[src/rtl/global_airlight.sv]
// Global airlight estimator: dark channel of each 3x3 RGB window, keeping the centre
// pixel of the window with the largest dark channel seen since reset.
module global_airlight #(
    parameter int DW = 8
) (
    input  logic          clk,
    input  logic          reset,
    input  logic [DW-1:0] a_r,
    input  logic [DW-1:0] b_r,
    input  logic [DW-1:0] c_r,
    input  logic [DW-1:0] d_r,
    input  logic [DW-1:0] e_r,
    input  logic [DW-1:0] f_r,
    input  logic [DW-1:0] g_r,
    input  logic [DW-1:0] h_r,
    input  logic [DW-1:0] i_r,
    input  logic [DW-1:0] a_g,
    input  logic [DW-1:0] b_g,
    input  logic [DW-1:0] c_g,
    input  logic [DW-1:0] d_g,
    input  logic [DW-1:0] e_g,
    input  logic [DW-1:0] f_g,
    input  logic [DW-1:0] g_g,
    input  logic [DW-1:0] h_g,
    input  logic [DW-1:0] i_g,
    input  logic [DW-1:0] a_b,
    input  logic [DW-1:0] b_b,
    input  logic [DW-1:0] c_b,
    input  logic [DW-1:0] d_b,
    input  logic [DW-1:0] e_b,
    input  logic [DW-1:0] f_b,
    input  logic [DW-1:0] g_b,
    input  logic [DW-1:0] h_b,
    input  logic [DW-1:0] i_b,
    output logic [DW-1:0] arg3_4,
    output logic [DW-1:0] agg3_4,
    output logic [DW-1:0] agb3_4
);

    function automatic logic [DW-1:0] min2(input logic [DW-1:0] x, input logic [DW-1:0] y);
        return (x < y) ? x : y;
    endfunction

    function automatic logic [DW-1:0] min3(input logic [DW-1:0] x, input logic [DW-1:0] y,
                                           input logic [DW-1:0] z);
        return min2(min2(x, y), z);
    endfunction

    // Index 0..8 follows the row-major window order a..i; index 4 is the centre pixel.
    logic [8:0][DW-1:0] in_r, in_g, in_b;
    assign in_r = {i_r, h_r, g_r, f_r, e_r, d_r, c_r, b_r, a_r};
    assign in_g = {i_g, h_g, g_g, f_g, e_g, d_g, c_g, b_g, a_g};
    assign in_b = {i_b, h_b, g_b, f_b, e_b, d_b, c_b, b_b, a_b};

    logic [8:0][DW-1:0] s1_r, s1_g, s1_b;
    logic [2:0][DW-1:0] s2_r, s2_g, s2_b;
    logic [DW-1:0]      s2_cr, s2_cg, s2_cb;
    logic [DW-1:0]      s3_dark, s3_cr, s3_cg, s3_cb;
    logic [DW-1:0]      darkmax;

    always_ff @(posedge clk or negedge reset) begin
        if (!reset) begin
            s1_r <= '0;
            s1_g <= '0;
            s1_b <= '0;
        end else begin
            s1_r <= in_r;
            s1_g <= in_g;
            s1_b <= in_b;
        end
    end

    always_ff @(posedge clk or negedge reset) begin
        if (!reset) begin
            s2_r  <= '0;
            s2_g  <= '0;
            s2_b  <= '0;
            s2_cr <= '0;
            s2_cg <= '0;
            s2_cb <= '0;
        end else begin
            for (int k = 0; k < 3; k++) begin
                s2_r[k] <= min3(s1_r[3*k], s1_r[3*k+1], s1_r[3*k+2]);
                s2_g[k] <= min3(s1_g[3*k], s1_g[3*k+1], s1_g[3*k+2]);
                s2_b[k] <= min3(s1_b[3*k], s1_b[3*k+1], s1_b[3*k+2]);
            end
            s2_cr <= s1_r[4];
            s2_cg <= s1_g[4];
            s2_cb <= s1_b[4];
        end
    end

    always_ff @(posedge clk or negedge reset) begin
        if (!reset) begin
            s3_dark <= '0;
            s3_cr   <= '0;
            s3_cg   <= '0;
            s3_cb   <= '0;
        end else begin
            s3_dark <= min3(min3(s2_r[0], s2_r[1], s2_r[2]),
                            min3(s2_g[0], s2_g[1], s2_g[2]),
                            min3(s2_b[0], s2_b[1], s2_b[2]));
            s3_cr   <= s2_cr;
            s3_cg   <= s2_cg;
            s3_cb   <= s2_cb;
        end
    end

    // Strict compare: a tie keeps the earlier window.
    always_ff @(posedge clk or negedge reset) begin
        if (!reset) begin
            darkmax <= '0;
            arg3_4  <= '0;
            agg3_4  <= '0;
            agb3_4  <= '0;
        end else if (s3_dark > darkmax) begin
            darkmax <= s3_dark;
            arg3_4  <= s3_cr;
            agg3_4  <= s3_cg;
            agb3_4  <= s3_cb;
        end
    end

endmodule

[config.mk]
export PLATFORM = asap7
export DESIGN_NAME = global_airlight
export DESIGN_NICKNAME = d
export VERILOG_FILES = /design/src/rtl/global_airlight.sv
export SDC_FILE = /design/constraint.sdc
export NUM_CORES = 1
export LEC_CHECK = 0
export BUFFER_PORTS_ARGS = -buffer_cell BUFx4_ASAP7_75t_R
export CAP_MARGIN = 5
export CORE_AREA = 2.5 2.5 19.3 32.1
export CORNER = TC
export DETAILED_ROUTE_END_ITERATION = 6
export DIE_AREA = 0 0 21.8 34.6
export GPL_TIMING_DRIVEN = 0
export PLACE_DENSITY = 0.82
export SKIP_CTS_REPAIR_TIMING = 1
export SYNTH_ARGS = -nofsm -noshare
export SYNTH_HDL_FRONTEND = slang
export SYNTH_SLANG_ARGS = --single-unit
[constraint.sdc]
# times in ps, capacitances in fF
create_clock -name clk -period 700 [get_ports clk]
set_input_delay 70 -clock clk [delete_from_list [all_inputs] [get_ports clk]]
set_output_delay 70 -clock clk [all_outputs]
set_load 3 [all_outputs]
After elaboration in Yosys (flattened, before gate mapping)
Cells that the tools add are included.
{ "op_classes": {"magnitude_cmp": 27, "mux": 26} }
{ "ops": {"columns": ["operator", "n"], "rows": [
  ["8-bit less-than comparator", 26],
  ["8-bit two-way mux", 26],
  ["8-bit greater-than comparator", 1]
]} }
{ "totals": {"reg_bits": 376, "in_bits": 218, "out_inout_bits": 24} }

Longest topological paths before layout
{ "logic_depth": {"ltp_word": 8, "depth_mapped": 23, "mapped_depth_nobuf": 19} }

Worst setup path after synthesis
Ideal clock, no wire load.
{ "synth_path": {"kind": "register to register", "start": "register s2_r[3] (netlist bit)", "end": "register s3_dark[1]", "arrival_ps": 703.1, "t_required_ps": 681.2, "setup_slack_ps": -21.9, "path_stages_with_launch": 22, "period_less_slack_ps": 721.9, "path_cell_list": "DFFASRHQNx1 > OR2x2 > AO32x1 > AOI211x1 > OAI21x1 > OA211x2 > OR5x1 > AOI21x1 > OAI21x1 > AOI21x1 > XNOR2x2 > OR4x1 > OA21x2 > BUFx6f > OR4x1 > AND4x1 > AND4x1 > OA211x2 > AO21x2 > BUFx6f > NAND2x1 > OA21x2"} }
{ "synth_between": {"elab_chain_cells": 8} }
{ "synth_lines": {"columns": ["item", "line", "text"], "rows": [
  ["start: declaration", "56", "logic [2:0][DW-1:0] s2_r, s2_g, s2_b;"],
  ["start signal: indexed assignment", "83", "s2_r[k] <= min3(s1_r[3*k], s1_r[3*k+1], s1_r[3*k+2]);"],
  ["8-bit less-than comparator", "41", "return (x < y) ? x : y;"],
  ["8-bit two-way mux *", "41", null],
  ["8-bit less-than comparator", "41", null],
  ["8-bit two-way mux *", "41", null],
  ["8-bit less-than comparator", "41", null],
  ["8-bit two-way mux *", "41", null],
  ["8-bit less-than comparator", "41", null],
  ["8-bit two-way mux *", "41", null],
  ["end signal: assignment", "100", "s3_dark <= min3(min3(s2_r[0], s2_r[1], s2_r[2]),"],
  ["end: declaration", "58", "logic [DW-1:0] s3_dark, s3_cr, s3_cg, s3_cb;"]
]} }
Every way passes the cells marked *; elsewhere a longest branch is shown, timed or not.
A chain may end at the register's enable or synchronous reset.

Worst setup path after layout
{ "layout_path": {"start": "register s2_r[12] (netlist bit)", "end": "register s3_dark[2]"} }
Same word-level chain as after synthesis.

==> flow_metrics.env <==
export IMPL_syn_inst=1582
export IMPL_clk_pin_slew_ps=18
export IMPL_start_util=0.5298
export IMPL_wl_m2_mm=1.780
export IMPL_drt_iter0_drc=440
export IMPL_dr_wl_m3_mm=3.278
export IMPL_synth_compound_area_share=0.2012
export IMPL_fill_cells=1946
export IMPL_status="finished with violations"
export IMPL_ys_flop_type="DFFASRHQNx1"
export IMPL_drc=0
export IMPL_dr_wl_m4_um=674
export IMPL_start_kind="register"
export IMPL_die_area_sq_um=754.3
export IMPL_crit_chain="BUFx3 -> XNOR2x2 -> AND5x2 -> OAI21x1 -> OA211x2 -> OR5x1 -> AOI21x1 -> OAI21x1 -> AOI21x1 -> XNOR2x2 -> OR4x1 -> OA21x2 -> BUFx6f -> OR4x1 -> AND4x1 -> AND4x1 -> OA211x2 -> AO21x2 -> BUFx6f -> AOI211x1 -> AO21x2"
export IMPL_row_count=108
export IMPL_ys_types=50
export IMPL_p_comb_frac=0.540
export IMPL_violations="setup timing"
export IMPL_grt_max_degree=93
export IMPL_p_total_mw=2.434
export IMPL_yosys_warnings=1
export IMPL_fin_nets=2908
export IMPL_ctsHtreeMaxLevel=1
export IMPL_fin_crit_sh=1.062
export IMPL_dpl_cell_area_sq_um=307.8
export IMPL_clock_latency_ps=93
export IMPL_synth_adder_area_share=0.04882
export IMPL_design_area_sq_um=350.7
export IMPL_finalHoldViolations=0
export IMPL_postSynth_asyncResetShare=1.000
export IMPL_cts_tree="built"
export IMPL_seq_power_share=0.285
export IMPL_wl_per_cell_um=2.064
export IMPL_drtPass1Iterations=4
export IMPL_yosys_area_share_xor_xnor=0.01438
export IMPL_core_sq_um=488.1
export IMPL_period_needed_ps=743.4
export IMPL_multiInputGateArea_sq_um=102.2
export IMPL_die_y_um=34.60
export IMPL_max_freq_mhz=1345
export IMPL_critPathMaxFanout=8
export IMPL_pwr_share_clk=0.174
export IMPL_net_switching_power_uw=932.8
export IMPL_ys_seq_elements=376
export IMPL_grt_pass1_vias=15800
export IMPL_hold_path_class="input port to register"
export IMPL_rsz0062_at_grt="true"
export IMPL_critical_path_class="register to register"
export IMPL_clkSinkCount=376
export IMPL_dp_hpwl_mm=4.250
export IMPL_die_w_um=21.80
export IMPL_p_per_area_mw_per_mm2=6939
export IMPL_clock_path_buffers=3
export IMPL_leakagePower_nw=233.2
export IMPL_fin_ws_ps=-43.45
export IMPL_num_vias=19060
export IMPL_synth_area_sq_um=258.6
export IMPL_relSlewSlack=0.3740
export IMPL_max_cap_viol_count=0
export IMPL_antenna_left=0
export IMPL_finalClockSkew_ps=10.38
export IMPL_vias_per_cell=6.530
export IMPL_intPower_mw=1.501
export IMPL_cts_buffers=19
export IMPL_dp_slack_ps=-71.21
export IMPL_avgSynthCellArea_sq_um=0.1635
export IMPL_worstSetupEndpointType="register"
export IMPL_switching_share=0.3833
export IMPL_port_buffers=241
export IMPL_io_pins=242
export IMPL_area_growth_pct=35.60
export IMPL_grt_remaining_overflow=0
export IMPL_regArea_sq_um=142.5
export IMPL_grtUsageTotal=0.08010
export IMPL_arrival_ps=815
export IMPL_yosysSeqAreaShare=0.5511
export IMPL_ir_worst_vdd_v=0.005196
export IMPL_wirelength_mm=6.025
export IMPL_critPathMaxStageDelay_ps=75
export IMPL_slew_viol_final=0
export IMPL_cp_slowest_cell="DFFASRHQNx1"
export IMPL_tightest_slew_ps=200.3
export IMPL_yosys_area_share_simple=0.1306
export IMPL_place_congestion=0.5831
export IMPL_root_buffer="BUFx8"
export IMPL_layout_drive_gt1_share=0.4377
export IMPL_synth_comb_area_leader="compound AO/OA/AOI/OAI gates"
export IMPL_diodes=0
export IMPL_grt_pass1_wl_mm=7.947
export IMPL_setup_viol=7
export IMPL_crit_required_ps=772
[layer usage]
| layer | global-route usage | share of wire | up-vias |
|---|---|---|---|
| M1 | - | - | 7169 |
| M7 | 0 | 0 | - |
| M3 | 0.1772 | 0.54 | 1245 |
| M5 | 0.03239 | 0.048 | 0 |
| M2 | 0.1432 | 0.30 | 10470 |
| M4 | 0.03748 | 0.11 | 173 |
| M6 | 0 | 0 | 0 |
[final timing paths]
check | startpoint | slack, ps | cells after the start | endpoint
max | s2_r[12] | -43 | 21 | s3_dark[2]
min | c_g[6] | 5 | 2 | s1_g[22]
max reg2reg | s2_r[12] | -43 | 21 | s3_dark[2]
min reg2reg | s2_cb[6] | 38 | 1 | s3_cb[6]
max in group asynchronous | reset | 494 | 5 | s1_b[20]
min in group asynchronous | reset | 7 | 3 | s2_r[11]
[synth_stat cells (2+ instances only)]
cell type	instances	area share
BUFx4f	4	0.0018
MAJx3	2	0.0011
OA211x2	37	0.017
OAI22x1	8	0.0045
OA222x2	4	0.0027
AO221x1	12	0.0068
OR5x1	3	0.0014
AOI211x1	9	0.0061
AO31x2	9	0.0081
AOI21x1	59	0.027
OA31x2	7	0.0059
OA21x2	100	0.039
OA22x2	16	0.0090
AO222x2	2	0.0014
NOR2x1	49	0.017
BUFx2	24	0.0068
BUFx6f	4	0.0023
AO21x1	98	0.033
AO32x1	3	0.0014
AO21x2	9	0.0036
AND5x2	2	0.0023
AND2x2	59	0.020
BUFx3	2	0.00068
XNOR2x2	12	0.0074
NAND2x1	122	0.041
OR2x2	27	0.0091
OR4x1	8	0.0032
XNOR2x1	2	0.0014
OAI21x1	20	0.0090
AOI22x1	16	0.0090
AND4x1	7	0.0028
AND3x1	51	0.017
AOI221x1	3	0.0024
OR2x4	2	0.00090
XOR2x2	9	0.0056
NOR3x1	7	0.0043
OA221x2	2	0.0018
OR3x1	30	0.010
AO22x1	18	0.0091
MAJx2	94	0.048
DFFASRHQNx1	376	0.55
AO211x2	5	0.0045
INVx1	242	0.041
[flip-flops by register name (all words and copies together) (netlist names)]
signal / count
arg3_4: 8
s2_cg: 8
s1_r: 72
s2_cr: 8
s1_b: 72
agg3_4: 8
s2_g: 24
s1_g: 72
darkmax: 8
s3_cb: 8
agb3_4: 8
s3_cr: 8
s3_cg: 8
s2_b: 24
s2_cb: 8
s2_r: 24
s3_dark: 8
[worst max-delay path, delay by kind of cell (launching register included)]
family | cells | cell delay (ps)
DFF | 1 | 75
and+or+nand+nor | 6 | 193
AOI/OAI and AO/OA | 10 | 306
buffers and inverters | 3 | 73
xor gates and xnor gates | 2 | 70
[stage by stage]
step                instances    util  setup TNS (ps)  hold slack, ps
floorplan                1957       -          -27.89           46.63
global placement         2414  0.6267          -411.7           46.87
detailed placement       2418  0.6305          -476.2           46.95
CTS                      2452  0.6469          -555.6          -28.84
global route             2919  0.7184          -367.8          -1.034
finish                   2919  0.7184          -257.4           4.650
[cells by family after synthesis]
logic type / Yosys count
other cells: 1
flops: 376
xor+xnor: 23
buf+inv: 279
simple gates: 370
compound gates: 437
fa+ha+maj: 96
[cells in the final DEF, fill, tap and decap left out, types with 8 or more instances in the layout]
cell type,n
BUFx16f,16
BUFx2,452
BUFx3,37
INVx1,242
TIEHIx1,376
AO22x1,18
OR4x1,8
AO21x2,9
AOI22x1,16
OR3x1,30
AOI211x1,9
OA22x2,16
MAJx2,94
NOR2x1,49
AO221x1,12
OA211x2,37
BUFx4,241
XOR2x2,9
AO31x2,9
OR2x2,27
XNOR2x2,12
BUFx6f,9
OA21x2,100
AO21x1,98
NAND2x1,121
AOI21x1,59
OAI21x1,20
AND2x2,59
AND3x1,51
OAI22x1,8
DFFASRHQNx1,376
[layout make-up]
type	count	share of cell area
sequential	376	0.4064
multi-input combinational	926	0.2914
timing repair buffer	712	0.1744
tie	376	0.04690
inverter	243	0.03052
tap	216	0.01796
clock buffer	22	0.01788
buffer	36	0.009562
clock inverter	12	0.004906
[power groups by stage]
stage	clock network (mW)	registers, mW	logic (mW)
floorplan	0	0.697	0.991
detailed placement	0	0.708	1.18
global placement	0	0.710	1.15
CTS	0.427	0.696	1.18
global route	0.445	0.699	1.36
finish	0.425	0.695	1.31
Note: power is estimated with default switching activity, not from simulation.
